[src/rtl/cpu_core.sv]
// Multicycle 16-bit-instruction CPU core: fetch over a request/response port,
// eight-register ISA, loads/stores over a dispatch/done data port.
module cpu_core #(
  parameter int              DATA_W   = 16,
  parameter int              ADDR_W   = 16,
  parameter int              PC_W     = 16,
  parameter logic [PC_W-1:0] RESET_PC = '0
) (
  input  logic              clk_in,
  input  logic              rst_in,
  output logic [PC_W-1:0]   pm_addr,
  output logic              pm_read_request,
  input  logic [15:0]       pm_read_data,
  input  logic              pm_read_valid,
  output logic [ADDR_W-1:0] mem_addr,
  output logic [DATA_W-1:0] mem_write_data,
  output logic              mem_dispatch_read,
  output logic              mem_dispatch_write,
  input  logic [DATA_W-1:0] mem_read_data,
  input  logic              mem_done,
  output logic              halted
);

  typedef enum logic [2:0] {S_FETCH, S_FWAIT, S_EXEC, S_MWAIT, S_HALT} state_e;

  localparam logic [3:0] OP_LDI  = 4'h1;
  localparam logic [3:0] OP_ADD  = 4'h2;
  localparam logic [3:0] OP_SUB  = 4'h3;
  localparam logic [3:0] OP_AND  = 4'h4;
  localparam logic [3:0] OP_XOR  = 4'h5;
  localparam logic [3:0] OP_LD   = 4'h6;
  localparam logic [3:0] OP_ST   = 4'h7;
  localparam logic [3:0] OP_BEQZ = 4'h8;
  localparam logic [3:0] OP_JMP  = 4'h9;
  localparam logic [3:0] OP_HALT = 4'hF;

  state_e            state_q;
  logic [PC_W-1:0]   pc_q;
  logic [15:0]       ir_q;
  logic [DATA_W-1:0] regs_q [8];
  logic              req_q;
  logic              rd_q;
  logic              wr_q;
  logic              halted_q;
  logic [ADDR_W-1:0] mem_addr_q;
  logic [DATA_W-1:0] mem_wdata_q;

  // Fields of the word arriving on the fetch port (used to launch LD/ST early)
  logic [3:0] f_op;
  logic [2:0] f_rd;
  logic [2:0] f_rs;
  assign f_op = pm_read_data[15:12];
  assign f_rd = pm_read_data[11:9];
  assign f_rs = pm_read_data[8:6];

  logic [3:0]        ex_op;
  logic [2:0]        ex_rd;
  logic [2:0]        ex_rs;
  logic [DATA_W-1:0] rd_val;
  logic [DATA_W-1:0] rs_val;
  logic [PC_W-1:0]   pc_inc;
  assign ex_op  = ir_q[15:12];
  assign ex_rd  = ir_q[11:9];
  assign ex_rs  = ir_q[8:6];
  assign rd_val = regs_q[ex_rd];
  assign rs_val = regs_q[ex_rs];
  assign pc_inc = pc_q + PC_W'(1);

  logic [DATA_W-1:0] wb_d;
  logic              wb_en_d;
  logic [PC_W-1:0]   pc_d;

  always_comb begin
    wb_d    = rd_val;
    wb_en_d = 1'b0;
    pc_d    = pc_inc;
    case (ex_op)
      OP_LDI: begin wb_d = DATA_W'(ir_q[7:0]); wb_en_d = 1'b1; end
      OP_ADD: begin wb_d = rd_val + rs_val;    wb_en_d = 1'b1; end
      OP_SUB: begin wb_d = rd_val - rs_val;    wb_en_d = 1'b1; end
      OP_AND: begin wb_d = rd_val & rs_val;    wb_en_d = 1'b1; end
      OP_XOR: begin wb_d = rd_val ^ rs_val;    wb_en_d = 1'b1; end
      OP_BEQZ: begin
        if (rd_val == '0) pc_d = pc_inc + PC_W'($signed(ir_q[7:0]));
      end
      OP_JMP: pc_d = PC_W'(ir_q[11:0]);
      default: ;
    endcase
  end

  always_ff @(posedge clk_in) begin
    if (rst_in) begin
      state_q     <= S_FETCH;
      pc_q        <= RESET_PC;
      ir_q        <= '0;
      req_q       <= 1'b0;
      rd_q        <= 1'b0;
      wr_q        <= 1'b0;
      halted_q    <= 1'b0;
      mem_addr_q  <= '0;
      mem_wdata_q <= '0;
      for (int i = 0; i < 8; i++) regs_q[i] <= '0;
    end else begin
      req_q <= 1'b0;
      rd_q  <= 1'b0;
      wr_q  <= 1'b0;
      case (state_q)
        // A FETCH entered from reset has no request armed yet, so it arms one first.
        S_FETCH: begin
          if (req_q) state_q <= S_FWAIT;
          else       req_q   <= 1'b1;
        end
        S_FWAIT: begin
          if (pm_read_valid) begin
            ir_q    <= pm_read_data;
            state_q <= S_EXEC;
            // Registered dispatch lands in EXEC, letting mem_done arrive one cycle later.
            if (f_op == OP_LD || f_op == OP_ST) begin
              mem_addr_q  <= ADDR_W'(regs_q[f_rs]);
              mem_wdata_q <= regs_q[f_rd];
              rd_q        <= (f_op == OP_LD);
              wr_q        <= (f_op == OP_ST);
            end
          end
        end
        S_EXEC: begin
          case (ex_op)
            OP_LD, OP_ST: state_q <= S_MWAIT;
            OP_HALT: begin
              state_q  <= S_HALT;
              halted_q <= 1'b1;
            end
            default: begin
              if (wb_en_d) regs_q[ex_rd] <= wb_d;
              pc_q    <= pc_d;
              req_q   <= 1'b1;
              state_q <= S_FETCH;
            end
          endcase
        end
        S_MWAIT: begin
          if (mem_done) begin
            if (ex_op == OP_LD) regs_q[ex_rd] <= mem_read_data;
            pc_q    <= pc_inc;
            req_q   <= 1'b1;
            state_q <= S_FETCH;
          end
        end
        S_HALT: ;
        default: state_q <= S_FETCH;
      endcase
    end
  end

  assign pm_addr            = pc_q;
  assign pm_read_request    = req_q;
  assign mem_addr           = mem_addr_q;
  assign mem_write_data     = mem_wdata_q;
  assign mem_dispatch_read  = rd_q;
  assign mem_dispatch_write = wr_q;
  assign halted             = halted_q;

endmodule

[config.mk]
export PLATFORM = ihp-sg13g2
export DESIGN_NAME = cpu_core
export DESIGN_NICKNAME = d
export VERILOG_FILES = /design/src/rtl/cpu_core.sv
export SDC_FILE = /design/constraint.sdc
export NUM_CORES = 1
export LEC_CHECK = 0
export BUFFER_PORTS_ARGS = -buffer_cell sg13g2_buf_2
export CAP_MARGIN = 20
export CELL_PAD_IN_SITES_DETAIL_PLACEMENT = 1
export CELL_PAD_IN_SITES_GLOBAL_PLACEMENT = 2
export CORE_MARGIN = 20
export CORE_UTILIZATION = 35
export CTS_CLUSTER_SIZE = 8
export DETAILED_ROUTE_END_ITERATION = 16
export HOLD_SLACK_MARGIN = 0.06
export PLACE_DENSITY_LB_ADDON = 0.05
export SLEW_MARGIN = 20
export SYNTH_ARGS = -nofsm -noshare
export SYNTH_HDL_FRONTEND = slang
export SYNTH_SLANG_ARGS = --single-unit
[constraint.sdc]
create_clock -name clk_in -period 2.65 [get_ports clk_in]
set_input_delay 0.3975 -clock clk_in [delete_from_list [all_inputs] [get_ports clk_in]]
set_output_delay 0.3975 -clock clk_in [all_outputs]
set_load 0.005 [all_outputs]
[ihp-sg13g2_excerpts/config.mk]
# From ihp-sg13g2/config.mk (excerpt)
# The design's config.mk overrides what is set with ?=.
export DONT_USE_CELLS += \
sg13g2_lgcp_1 \
sg13g2_sighold \
sg13g2_slgcp_1 \
sg13g2_dfrbp_2
export MIN_ROUTING_LAYER    ?= Metal2
export MAX_ROUTING_LAYER    ?= Metal5
[ihp-sg13g2_excerpts/tech.lef]
# From ihp-sg13g2/lef/sg13g2_tech.lef (excerpt)
LAYER Metal1
  TYPE ROUTING ;
  DIRECTION HORIZONTAL ;
  PITCH 0.42 ;
  WIDTH 0.16 ;
END Metal1
LAYER Metal2
  TYPE ROUTING ;
  DIRECTION VERTICAL ;
  PITCH 0.48 ;
  WIDTH 0.20 ;
END Metal2
LAYER Metal3
  TYPE ROUTING ;
  DIRECTION HORIZONTAL ;
  PITCH 0.42 ;
  WIDTH 0.20 ;
END Metal3
LAYER Metal4
  TYPE ROUTING ;
  DIRECTION VERTICAL ;
  PITCH 0.48 ;
  WIDTH 0.20 ;
END Metal4
LAYER Metal5
  TYPE ROUTING ;
  DIRECTION HORIZONTAL ;
  PITCH 0.42 ;
  WIDTH 0.20 ;
END Metal5
# From ihp-sg13g2/lef/sg13g2_stdcell.lef (excerpt)
SITE CoreSite
  CLASS CORE ;
  SIZE 0.48 BY 3.78 ;
END CoreSite
[ihp-sg13g2_excerpts/setRC.tcl]
# From ihp-sg13g2/setRC.tcl (excerpt)
# kohm/um and pF/um, for estimates until the routed wires are extracted.
set_layer_rc -layer Metal2 -resistance 2.53519E-03 -capacitance 1.69121E-04
set_layer_rc -layer Metal3 -resistance 1.54329E-03 -capacitance 1.82832E-04
set_layer_rc -layer Metal4 -resistance 6.31424E-04 -capacitance 1.66454E-04
set_layer_rc -layer Metal5 -resistance 6.84051E-04 -capacitance 8.57431E-05
set_wire_rc -signal -resistance 2.07259E-03 -capacitance 1.73072E-04
set_wire_rc -clock -resistance 2.48603E-03 -capacitance 1.44812E-04
[ihp-sg13g2_excerpts/cells.lib]
/* Excerpt of the cell library that the flow read, with its values unchanged. Cells: for some kinds
   of gate, the type with the most instances after synthesis (run 1). It also covers part of the
   worst setup path after synthesis (run 1). Delay tables are given for some arcs of that path, cut
   to the rows and columns near its slews and loads. Of an arc's conditions, only those that set its
   delay on the path are kept. Further tables are examples, with their first few index points only.
   Everything else is left out. */
/* ihp-sg13g2/lib/sg13g2_stdcell_typ_1p20V_25C.lib */
library (sg13g2_stdcell_typ_1p20V_25C) {
  delay_model : table_lookup;
  capacitive_load_unit (1,pf);
  leakage_power_unit : "1pW";
  time_unit : "1ns";
  voltage_unit : "1V";
  nom_temperature : 25;
  nom_voltage : 1.2;
  operating_conditions (sg13g2_stdcell_typ_1p20V_25C) {
    process : 1;
    temperature : 25;
    voltage : 1.2;
  }
  lu_table_template (TIMING_DELAY_7x7ds1) {
    variable_1 : input_net_transition;
    variable_2 : total_output_net_capacitance;
  }
  power_lut_template (passive_POWER_7x1ds1) {
    variable_1 : input_transition_time;
  }
  cell (sg13g2_a221oi_1) {
    area : 14.5152;
    pin (Y) {
      direction : "output";
      function : "!((A1*A2)+(B1*B2)+C1)";
      max_capacitance : 0.3;
      timing () {
        related_pin : "B1";
        timing_sense : negative_unate;
        timing_type : combinational;
        when : "(A1 * !A2 * B2 * !C1)";
        cell_rise (TIMING_DELAY_7x7ds1) {
          index_1 ("0.0186, 0.0966, 0.174");
          index_2 ("0.001, 0.0234, 0.039");
          values ( \
            "0.0954356, 0.296232, 0.433787", \
            "0.122105, 0.32595, 0.464102", \
            "0.141586, 0.351917, 0.490416" \
          );
        }
      }
    }
    pin (A1) {
      direction : "input";
      capacitance : 0.00296655;
    }
    pin (A2) {
      direction : "input";
      capacitance : 0.00300247;
    }
    pin (B1) {
      direction : "input";
      capacitance : 0.00292453;
    }
    pin (B2) {
      direction : "input";
      capacitance : 0.00302059;
    }
    pin (C1) {
      direction : "input";
      capacitance : 0.0028559;
    }
  }
  cell (sg13g2_buf_1) {
    area : 7.2576;
    cell_leakage_power : 110.317;
    pin (X) {
      direction : "output";
      function : "A";
      max_capacitance : 0.3;
    }
    pin (A) {
      direction : "input";
      capacitance : 0.00226339;
    }
  }
  cell (sg13g2_buf_4) {
    area : 14.5152;
    pin (X) {
      direction : "output";
      function : "A";
      max_capacitance : 1.2;
      timing () {
        related_pin : "A";
        timing_sense : positive_unate;
        timing_type : combinational;
        cell_fall (TIMING_DELAY_7x7ds1) {
          index_1 ("0.0186, 0.0966, 0.174");
          index_2 ("0.001, 0.0936");
          values ( \
            "0.0624446, 0.126646", \
            "0.0998451, 0.165055", \
            "0.124525, 0.191821" \
          );
        }
      }
    }
    pin (A) {
      direction : "input";
      capacitance : 0.00370215;
    }
  }
  cell (sg13g2_dfrbpq_1) {
    area : 48.9888;
    cell_leakage_power : 510.516;
    pin (Q) {
      direction : "output";
      function : "IQ";
      max_capacitance : 0.3;
    }
    pin (CLK) {
      direction : "input";
      capacitance : 0.00276968;
      internal_power () {
        rise_power (passive_POWER_7x1ds1) {
          index_1 ("0.0186, 0.0966");
          values ( \
            "0.0110468, 0.0106605" \
          );
        }
      }
    }
    pin (D) {
      direction : "input";
      capacitance : 0.00141962;
    }
    pin (RESET_B) {
      direction : "input";
      capacitance : 0.00508666;
    }
    ff (IQ,IQN) {
      clear : "RESET_B'";
      clocked_on : "CLK";
      next_state : "D";
    }
  }
  cell (sg13g2_nand2_1) {
    area : 7.2576;
    cell_leakage_power : 81.2456;
    pin (Y) {
      direction : "output";
      function : "!(A*B)";
      max_capacitance : 0.3;
    }
    pin (A) {
      direction : "input";
      capacitance : 0.00288593;
    }
    pin (B) {
      direction : "input";
      capacitance : 0.00297812;
    }
  }
  cell (sg13g2_nand4_1) {
    area : 10.8864;
    pin (Y) {
      direction : "output";
      function : "!(A*B*C*D)";
      max_capacitance : 0.3;
      timing () {
        related_pin : "B";
        timing_sense : negative_unate;
        timing_type : combinational;
        cell_fall (TIMING_DELAY_7x7ds1) {
          index_1 ("0.0186, 0.0966");
          index_2 ("0.001, 0.0234");
          values ( \
            "0.0712232, 0.249198", \
            "0.0971045, 0.281225" \
          );
        }
      }
    }
    pin (A) {
      direction : "input";
      capacitance : 0.00287103;
    }
    pin (B) {
      direction : "input";
      capacitance : 0.00301034;
    }
    pin (C) {
      direction : "input";
      capacitance : 0.00302907;
    }
    pin (D) {
      direction : "input";
      capacitance : 0.00299934;
    }
  }
  cell (sg13g2_o21ai_1) {
    area : 9.072;
    cell_leakage_power : 126.64;
    pin (Y) {
      direction : "output";
      function : "!((A1+A2)*B1)";
      max_capacitance : 0.3;
    }
    pin (A1) {
      direction : "input";
      capacitance : 0.00337155;
    }
    pin (A2) {
      direction : "input";
      capacitance : 0.0033406;
    }
    pin (B1) {
      direction : "input";
      capacitance : 0.00320963;
    }
  }
  cell (sg13g2_xnor2_1) {
    area : 14.5152;
    pin (Y) {
      direction : "output";
      function : "!(A^B)";
      max_capacitance : 0.3;
      timing () {
        related_pin : "B";
        timing_sense : non_unate;
        timing_type : combinational;
        cell_rise (TIMING_DELAY_7x7ds1) {
          index_1 ("0.0966, 0.174");
          index_2 ("0.001, 0.0234");
          values ( \
            "0.0754391, 0.216223", \
            "0.0931871, 0.250497" \
          );
        }
      }
    }
    pin (A) {
      direction : "input";
      capacitance : 0.00562179;
    }
    pin (B) {
      direction : "input";
      capacitance : 0.00508831;
    }
  }
}
# [Use of the excerpt's cells after synthesis (run 1)]
[synth_cell_usage] lib_cell="buf_1" count=327 area_um2=2373.2
[synth_cell_usage] lib_cell="nand2_1" count=223 area_um2=1618.4
[synth_cell_usage] lib_cell="o21ai_1" count=213 area_um2=1932.3
[synth_cell_usage] lib_cell="dfrbpq_1" count=205 area_um2=10042.7
[synth_cell_usage] lib_cell="xnor2_1" count=42 area_um2=609.6
[synth_cell_usage] lib_cell="a221oi_1" count=30 area_um2=435.5
[synth_cell_usage] lib_cell="nand4_1" count=21 area_um2=228.6
[synth_cell_usage] lib_cell="buf_4" count=14 area_um2=203.2
[synth_cell_usage] lib_cell="other types (29)" count=1048 area_um2=13958.7
[synth_cell_usage] lib_cell="total" count=2123 area_um2=31402.4

# [Slew, load and delay along the worst setup path after synthesis (run 1)]
# OpenSTA, ideal clock, no wires.
[synth_path_start] kind="flip-flop to flip-flop" launch_clk_at_ns=0.0000
[synth_arcs] lib_cell="dfrbpq_1" arc="CLK->Q" edge_in_out="rise->rise" input_transition_ns=0.0000 load_pF=0.0173 arc_delay_ns=0.1948 out_arrival_ns=0.1948
[synth_arcs] lib_cell="buf_16" arc="A->X" edge_in_out="rise->rise" input_transition_ns=0.0798 load_pF=0.0468 arc_delay_ns=0.0947 out_arrival_ns=0.2896
[synth_arcs] lib_cell="buf_16" arc="A->X" edge_in_out="rise->rise" input_transition_ns=0.0283 load_pF=0.0908 arc_delay_ns=0.0784 out_arrival_ns=0.3680
[synth_arcs] lib_cell="mux4_1" arc="S0->X" edge_in_out="rise->fall" input_transition_ns=0.0367 load_pF=0.0028 arc_delay_ns=0.2107 out_arrival_ns=0.5787
[synth_arcs] lib_cell="mux2_1" arc="A1->X" edge_in_out="fall->fall" input_transition_ns=0.0380 load_pF=0.0036 arc_delay_ns=0.1134 out_arrival_ns=0.6921
[synth_arcs] lib_cell="buf_4" arc="A->X" edge_in_out="fall->fall" input_transition_ns=0.0372 load_pF=0.0311 arc_delay_ns=0.0923 out_arrival_ns=0.7844
[synth_arcs] lib_cell="nor4_2" arc="A->Y" edge_in_out="fall->rise" input_transition_ns=0.0388 load_pF=0.0060 arc_delay_ns=0.1480 out_arrival_ns=0.9324
[synth_arcs] lib_cell="nand4_1" arc="D->Y" edge_in_out="rise->fall" input_transition_ns=0.1151 load_pF=0.0036 arc_delay_ns=0.1338 out_arrival_ns=1.0662
[synth_arcs] lib_cell="buf_4" arc="A->X" edge_in_out="fall->fall" input_transition_ns=0.0825 load_pF=0.0298 arc_delay_ns=0.1133 out_arrival_ns=1.1795
[synth_arcs] lib_cell="o21ai_1" arc="A1->Y" edge_in_out="fall->rise" input_transition_ns=0.0391 load_pF=0.0102 arc_delay_ns=0.1392 out_arrival_ns=1.3187
[synth_arcs] lib_cell="xnor2_1" arc="B->Y" edge_in_out="rise->rise" input_transition_ns=0.1390 load_pF=0.0172 arc_delay_ns=0.1939 out_arrival_ns=1.5126
[synth_arcs] lib_cell="a21o_1" arc="A2->X" edge_in_out="rise->rise" input_transition_ns=0.1812 load_pF=0.0025 arc_delay_ns=0.1487 out_arrival_ns=1.6613
[synth_arcs] lib_cell="or4_1" arc="D->X" edge_in_out="rise->rise" input_transition_ns=0.0294 load_pF=0.0056 arc_delay_ns=0.0764 out_arrival_ns=1.7376
[synth_arcs] lib_cell="and2_2" arc="A->X" edge_in_out="rise->rise" input_transition_ns=0.0396 load_pF=0.0087 arc_delay_ns=0.1050 out_arrival_ns=1.8427
[synth_arcs] lib_cell="buf_8" arc="A->X" edge_in_out="rise->rise" input_transition_ns=0.0373 load_pF=0.0120 arc_delay_ns=0.0693 out_arrival_ns=1.9120
[synth_arcs] lib_cell="nand4_1" arc="B->Y" edge_in_out="rise->fall" input_transition_ns=0.0205 load_pF=0.0057 arc_delay_ns=0.1089 out_arrival_ns=2.0209
[synth_arcs] lib_cell="a221oi_1" arc="B1->Y" edge_in_out="fall->rise" input_transition_ns=0.1061 load_pF=0.0058 arc_delay_ns=0.1682 out_arrival_ns=2.1890
[synth_arcs] lib_cell="a21oi_2" arc="B1->Y" edge_in_out="rise->fall" input_transition_ns=0.1438 load_pF=0.0084 arc_delay_ns=0.0612 out_arrival_ns=2.2502
[synth_arcs] lib_cell="buf_8" arc="A->X" edge_in_out="fall->fall" input_transition_ns=0.0537 load_pF=0.0235 arc_delay_ns=0.0878 out_arrival_ns=2.3380
[synth_arcs] lib_cell="a221oi_1" arc="B2->Y" edge_in_out="fall->rise" input_transition_ns=0.0256 load_pF=0.0014 arc_delay_ns=0.1136 out_arrival_ns=2.4516
[synth_capture] t_arrival_ns=2.4516 required_ns=2.5117 path_slack_ns=0.0601

==> results.cfg, run 1 <==
[clock_network]
clkTransAtPathRegs_ps = 30
cts_made_buffers = 31
clockBufferDepth = 3
root_buffer = buf_16
hold_buffers = 0
cts_tree = done
clk_latency_ps = 270
cts.sinks = 205
cts_htree_levels = 2

[synth]
ys_seq_elements = 205
netlist_area_um2 = 31400
synthTopCellsByArea = dfrbpq_1 (32%), mux4_1 (15%), buf_1 (7.6%)
syn_inst = 2123
synth_top_area_cell = dfrbpq_1
synth_top_area_share_pct = 31.98
yosys_warnings = 1
avgSynthCellArea_um2 = 14.79
yosysSeqAreaShare_pct = 31.98
synth_cell_types = 37

[critical_path]
critPathCaptureType = flop
arrival_ps = 3000
cpMostUsedCell = buf_2
crit_slowest_cell = mux4_1
crit_path_cell_trace = buf_8 -> buf_2 -> mux4_1 -> mux2_2 -> nor4_2 -> buf_2 -> nand4_1 -> buf_4 -> o21ai_1 -> xnor2_1 -> buf_2 -> a21o_1 -> or4_1 -> and2_2 -> buf_2 -> xor2_1 -> a21oi_2 -> o21ai_1 -> buf_8 -> mux2_1
cpPeakStageDelay_ps = 230
required_ps = 2790
crit_family = buffers and inverters
cp-start-kind = flop
path_buf_inv = 7
crit_type = reg -> reg
critical_path_peak_fanout = 8

[global_routing]
antenna_found_initial = 0
gr-total-overflow = 0
grt_pass1_wl_um = 141200
grt_pass1_vias = 17700
grt_max_degree = 9
grt_use_total_pct = 10.75

[routing]
drt_iter0_drc = 1001
vias_per_cell = 6.430
vias = 16760
wirelength_um = 97060
wl_per_cell_um = 37.23
ant_nets = 0
drc = 0
drt_first_pass_iters = 5

[floorplanning]
die_area_um2 = 115300
ios = 88
die_height_um = 339.5
tap_cells = 0
rows = 78
core_um2 = 88170
start_util_pct = 35.62
die_w_um = 339.5

[cells_and_area]
final_common_cell = buf_1
fin_util_pct = 42.23
fin_cells = 2607
area_growth_pct = 18.56
mostFrequentLayoutCells = buf_1 (417), nand2_1 (213), o21ai_1 (213)
antenna_cells = 0
layout-drive-gt1-share_pct = 12.04
nets = 2641

[min_path]
hold_start = halted
hold_class = reg -> reg

[power_and_ir_drop]
ir_worst_vdd_v = 0.005074
p_total_mw = 8.225
leakage_nw = 3137
pwr_density_cell_nw_per_um2 = 220.9

[placed_design]
gp_congestion = 0.5056
post-dp-hpwl_um = 77470
post-place-cells = 2502
port_buffers = 87

[sta]
maxSlewViolCount = 0
tightest_slew_ps = 578.5
period_share_pct = 108.0
setup_tns_ps = -8810
drv_fanout = 0
max_freq_mhz = 349.5
period_needed_ps = 2861
rsz0062_at_grt = true
holdWs_ps = 299.5
hold_viol_final = 0
setup_violations = 72
setup_slack_ps = -211.0
clock_skew_ps = 13.32
slew_headroom_pct = 76.93

[run_status]
outcome = complete, but fails checks
violations = setup timing

[run]
cap_violations = 0
area by class of cell:
type / instances / area (um2)
clock inverters: 2 / 12.70
fillers: 6256 / 50940
multi-input cells: 1489 / 18130
tie cells: 205 / 1488
repair buffers: 639 / 5862
flip-flops and latches: 205 / 10050
clock buffers: 33 / 1497
inverters: 34 / 190.5
power breakdown:
group | total (mW) | switching [mW] | internal [mW]
combinational | 1.12 | 0.542 | 0.581
clock | 2.86 | 1.04 | 1.81
sequential | 4.25 | 0.0226 | 4.22
total | 8.23 | 1.60 | 6.62
per-stage QoR:
stage               setup slack (ps)  instance area, um2
global placement              -293.8               34650
detailed placement            -329.9               34650
global route                  -386.9               37230
finish                        -211.0               37230
CTS                           -165.0               36740
floorplan                      60.10               32880
kinds of logic after synthesis:
family | Yosys count | synth area share (%)
and+or+nand+nor | 744 | 20.07
AOI/OAI and AO/OA | 494 | 15.22
DFF | 205 | 31.98
other | 1 | 0.02311
buffers and inverters | 428 | 10.91
xor gates and xnor gates | 56 | 2.589
muxes | 195 | 19.21
registers in the layout (all words and copies together) (netlist names), 3 cells and up, named ones only:
signal          flops
ir_q               16
state_q             3
regs_q            128
mem_write_data     16
pm_addr            16
mem_addr           16
synth_stat cells:
cell and count:
a21o_1 18, a21oi_1 198, a21oi_2 2, a221oi_1 30, a22oi_1 33, and2_1 32, and2_2 1, and3_1 14
and4_1 2, buf_1 327, buf_16 3, buf_2 45, buf_4 14, buf_8 5, dfrbpq_1 205, inv_1 33
inv_2 1, mux2_1 70, mux4_1 125, nand2_1 223, nand2b_1 26, nand3_1 82, nand3b_1 5, nand4_1 21
nor2_1 164, nor2b_1 70, nor3_1 53, nor3_2 2, nor4_1 12, nor4_2 1, o21ai_1 213, or2_1 19
or3_1 4, or4_1 13, tiehi 1, xnor2_1 42, xor2_1 14
per-layer routing:
layer	up-vias	track usage [%]	wire length [um]
Metal1	8397	-	-
Metal2	8020	26.20	50660
Metal3	339	17.49	43600
Metal4	6	0.1718	2725
Metal5	-	0	81
worst paths after layout:
kind | endpoint | slack, ps | cells after the start
worst max-delay path | regs_q[1][11] | -210 | 20
worst min-delay path | halted | 300 | 2
worst max register to register | regs_q[1][11] | -210 | 20
worst min register to register | halted | 300 | 2
worst min-delay path: stages (launching register included):
cell	delay [ps]
dfrbpq_1	170
nor2_1	60
nor2_1	30
timing repair:
action	CTS	global route
endpoints found under the setup margin	99	106
resized for setup	52	48
pin swaps	56	40
setup buffers	47	29
No activity file was read; power rests on OpenSTA's default activity.
==> inputs of run 2 (changes only) <==
--- a/config.mk
+++ b/config.mk
@@ -14,6 +14,7 @@
 export CTS_CLUSTER_SIZE = 8
 export DETAILED_ROUTE_END_ITERATION = 16
 export HOLD_SLACK_MARGIN = 0.06
+export MAX_ROUTING_LAYER = Metal4
 export PLACE_DENSITY_LB_ADDON = 0.05
 export SLEW_MARGIN = 20
 export SYNTH_ARGS = -nofsm -noshare
==> results.cfg, run 2 (synthesis gave the netlist of run 1 again) <==
[clock_network]
clk_latency_ps = 270
cts.sinks = 205
cts_made_buffers = 31
clkTransAtPathRegs_ps = 30
cts_htree_levels = 2
hold_buffers = 0
root_buffer = buf_16
clockBufferDepth = 3
cts_tree = done

[floorplanning]
tap_cells = 0
die_height_um = 339.5
die_w_um = 339.5
rows = 78
ios = 88
start_util_pct = 35.62
core_um2 = 88170
die_area_um2 = 115300

[critical_path]
critPathCaptureType = flop
arrival_ps = 2970
path_buf_inv = 9
crit_family = buffers and inverters
rrSetupSlack_ps = -200
crit_path_cell_trace = buf_8 -> mux4_1 -> mux2_2 -> o21ai_1 -> buf_2 -> buf_8 -> buf_8 -> nand4_1 -> buf_2 -> a22oi_1 -> o21ai_1 -> buf_1 -> nor3_2 -> buf_2 -> nor2_2 -> xnor2_1 -> o21ai_1 -> buf_2 -> o21ai_1 -> buf_4 -> o21ai_1
path_depth = 21
cp-start-kind = flop
cpMostUsedCell = o21ai_1
r2r_cells = 21
required_ps = 2770
critical_path_peak_fanout = 8
crit_slowest_cell = mux4_1
cpPeakStageDelay_ps = 260
crit_type = reg -> reg

[sta]
clock_skew_ps = 12.67
tightest_slew_ps = 569.6
drv_fanout = 0
rsz0062_at_grt = true
maxSlewViolCount = 0
max_freq_mhz = 351.3
hold_viol_final = 0
period_share_pct = 107.4
setup_violations = 80
slew_headroom_pct = 77.28
period_needed_ps = 2847
setup_slack_ps = -196.9

[routing]
drc = 0
drt_first_pass_iters = 5
drt_iter0_drc = 1010
ant_nets = 0
vias_per_cell = 6.438
wirelength_um = 97070
wl_per_cell_um = 37.34
vias = 16740

[cells_and_area]
mostFrequentLayoutCells = buf_1 (419), nand2_1 (221), o21ai_1 (213)
final_common_cell = buf_1
layout-drive-gt1-share_pct = 11.31
largest-register = regs_q
nets = 2634
antenna_cells = 0
area_growth_pct = 18.09
fin_cells = 2600
largest_register_ffs = 128

[run_status]
violations = setup timing
outcome = complete, but fails checks

[min_path]
holdPathStages = 2
hold_class = reg -> reg

[placed_design]
post-place-cells = 2502
gp_congestion = 0.6144
post-place-ws_ps = -329.9
post-dp-hpwl_um = 77470
port_buffers = 87

[global_routing]
grt_max_degree = 9
grt_pass1_wl_um = 141400
antenna_found_initial = 0
gr-total-overflow = 0
grt_pass1_vias = 17850
grt_use_total_pct = 14.85

[power_and_ir_drop]
ir_worst_vdd_v = 0.005076
pwr_density_cell_nw_per_um2 = 221.4
leakage_nw = 3144

[run]
cap_violations = 0
==> run 2: cell types whose count changed in the layout (fill, tap and decap cells not counted) <==
| cell | change |
|---|---|
| a21oi_1 | +1 |
| a21oi_2 | -1 |
| buf_1 | +2 |
| buf_16 | -1 |
| buf_2 | -7 |
| buf_4 | -1 |
| dfrbpq_1 | +1 |
| dfrbpq_2 | -1 |
| inv_1 | +1 |
| inv_2 | -1 |
| nand2_1 | +8 |
| nand2_2 | -8 |
==> run 2: what timing repair did <==
action / in CTS / in global routing
setup buffers: 47 / 36
resized for setup: 52 / 28
endpoints found under the hold margin: 0 / 0
setup endpoints to repair: 99 / 106
pin swaps: 56 / 43
==> run 2: worst register-to-register path, delay by kind of cell (launching register included) <==
| family | cells | stage delay [ps] |
|---|---|---|
| muxes | 2 | 460 |
| buffers and inverters | 9 | 1020 |
| DFF | 1 | 220 |
| and+or+nand+nor | 3 | 290 |
| xor gates and xnor gates | 1 | 100 |
| AOI/OAI and AO/OA | 6 | 620 |
==> run 2: worst paths after layout <==
check          from            to
min          halted        halted
min reg2reg  halted        halted
max reg2reg    flop  regs_q[1][8]
max            flop  regs_q[1][8]
==> run 2: per-layer routing <==
metal	routed length, um	vias to the layer above	track usage [%]
Metal1	-	8389	-
Metal5	0	-	-
Metal2	50760	8043	26.16
Metal4	2578	0	0.2120
Metal3	43740	308	17.49
==> run 2: stage by stage <==
step           power (mW)  setup TNS, ps  instance area [um2]  hold slack (ps)  utilization [%]
4_1_cts             8.180          -5815                36740            255.6            41.67
2_1_floorplan       4.954              0                32880            286.8                -
3_5_place_dp        5.245         -16950                34650            300.0            39.30
6_report            8.212          -8986                37080            301.0            42.06
3_3_place_gp        5.240         -14250                34650            294.3            39.30
5_1_grt             8.444         -25450                37080            264.0            42.06
==> run 2: final cells by class <==
type | count | area, um2
Clock buffer | 33 | 1497
Clock inverter | 2 | 12.70
Fill cell | 6262 | 51080
Inverter | 34 | 188.7
Multi-Input combinational cell | 1489 | 18100
Sequential cell | 205 | 10050
Tie cell | 205 | 1488
Timing Repair Buffer | 632 | 5753
==> run 2: where the power goes <==
part / switching [mW] / internal [mW] / total (mW)
sequential: 0.0223 / 4.22 / 4.25
clock: 1.04 / 1.81 / 2.85
combinational: 0.541 / 0.571 / 1.11
==> inputs of run 3 (changes only) <==
--- a/config.mk
+++ b/config.mk
@@ -9,7 +9,7 @@
 export CAP_MARGIN = 20
 export CELL_PAD_IN_SITES_DETAIL_PLACEMENT = 1
 export CELL_PAD_IN_SITES_GLOBAL_PLACEMENT = 2
-export CORE_MARGIN = 20
+export CORE_MARGIN = 24
 export CORE_UTILIZATION = 35
 export CTS_CLUSTER_SIZE = 8
 export DETAILED_ROUTE_END_ITERATION = 16
==> results.cfg, run 3 (synthesis gave the netlist of run 1 again) <==
[placed_design]
post-dp-hpwl_um = 79270
gp_congestion = 0.6172
port_buffers = 87

[clock_network]
clk_latency_ps = 270
hold_buffers = 0
clockBufferDepth = 3
cts_tree = done
cts_made_buffers = 31
clkTransAtPathRegs_ps = 30
root_buffer = buf_16
cts_htree_levels = 2
cts.sinks = 205

[floorplanning]
core_um2 = 88310
ios = 88
start_util_pct = 35.56
die_w_um = 347.5
die_height_um = 347.5
tap_cells = 0
die_area_um2 = 120800
rows = 78

[sta]
period_share_pct = 106.3
slew_headroom_pct = 82.49
tightest_slew_ps = 439.1
holdWs_ps = 301.7
max_freq_mhz = 354.9
setup_slack_ps = -167.9
hold_viol_final = 0
setup_violations = 68
rsz0062_at_grt = true
setup_tns_ps = -5399
clock_skew_ps = 12.41
maxSlewViolCount = 0
drv_fanout = 0
period_needed_ps = 2818

[routing]
wl_per_cell_um = 37.92
drt_first_pass_iters = 4
ant_nets = 0
drt_iter0_drc = 961
drc = 0
wirelength_um = 97830
vias_per_cell = 6.474
vias = 16700

[cells_and_area]
largest-register = regs_q
nets = 2614
fin_util_pct = 41.71
largest_register_ffs = 128
nFillCells = 6287
layout-drive-gt1-share_pct = 11.28
mostFrequentLayoutCells = buf_1 (397), nand2_1 (223), o21ai_1 (213)
area_growth_pct = 17.30
final_common_cell = buf_1

[global_routing]
grt_use_total_pct = 14.31
grt_pass1_wl_um = 142500
grt_max_degree = 9
grt_pass1_vias = 17720
gr-total-overflow = 0
antenna_found_initial = 1

[critical_path]
arrival_ps = 2960
critical_path_peak_fanout = 8
crit_type = reg -> reg
critPathCaptureType = flop
required_ps = 2800
cp-start-kind = flop

[power_and_ir_drop]
leakage_nw = 3169
ir_worst_vdd_v = 0.005695
pwr_density_cell_nw_per_um2 = 221.9
p_total_mw = 8.173

[min_path]
hold_class = reg -> reg

[run_status]
violations = setup timing
outcome = complete, but fails checks

[run]
cap_violations = 0
## run 3: cell types whose count changed in the layout (fill, tap and decap cells not counted), moves of 3 or more
cell     before  now
buf_1       419  397
a21oi_1     188  193
a21oi_2      12    7
buf_4        22   27
nor3_1       47   50
nor3_2        8    5
## run 3: worst paths after layout
| path | slack [ps] | cells past startpoint | start | end |
|---|---|---|---|---|
| max | -170 | 18 | flop | regs_q[7][12] |
| min | 300 | 2 | mem_write_data[12] | mem_write_data[12] |
| max reg2reg | -170 | 18 | flop | regs_q[7][12] |
| min reg2reg | 300 | 2 | mem_write_data[12] | mem_write_data[12] |
## run 3: through the flow
stage	setup WS (ps)	instances	instance area, um2
finish	-167.9	2580	36840
global route	-308.2	2580	36840
CTS	-111.7	2570	36610
detailed placement	-374.9	2518	34780
global placement	-273.5	2518	34780
floorplan	60.10	2327	32880
## run 3: layer usage
| metal | routed length, um | track usage, % | share of wire (%) |
|---|---|---|---|
| Metal5 | 0 | - | 0 |
| Metal4 | 2681 | 0.3551 | 2.7 |
| Metal3 | 44530 | 17.07 | 46 |
| Metal2 | 50620 | 24.79 | 52 |
## run 3: cell type report
class,instances,area (um2),area share [%]
Multi-Input combinational cell,1489,18060,49.03
Inverter,34,188.7,0.5123
Tie cell,205,1488,4.039
Antenna cell,1,5.443,0.01478
Sequential cell,205,10050,27.28
Timing Repair Buffer,612,5523,14.99
Clock buffer,34,1520,4.128
## run 3: repair_timing
action | CTS | global route
resized for setup | 32 | 36
setup buffers | 18 | 10
pin swaps | 47 | 30
endpoints found under the setup margin | 99 | 102
## run 3: where the power goes
group	switching (mW)	internal [mW]
clock	1.07	1.84
sequential	0.0223	4.22
combinational	0.521	0.497
## run 3: critical path, cell delays in order, from the launching register on
cell,delay [ps]
dfrbpq_2,250
mux4_1,270
mux2_2,200
o21ai_1,180
buf_2,140
buf_8,80
nand3_1,70
buf_4,100
mux2_1,130
nand4_1,150
a21o_1,150
or4_1,220
and2_2,130
buf_2,90
a21oi_2,60
xnor2_1,80
o21ai_1,150
buf_8,140
mux2_1,100
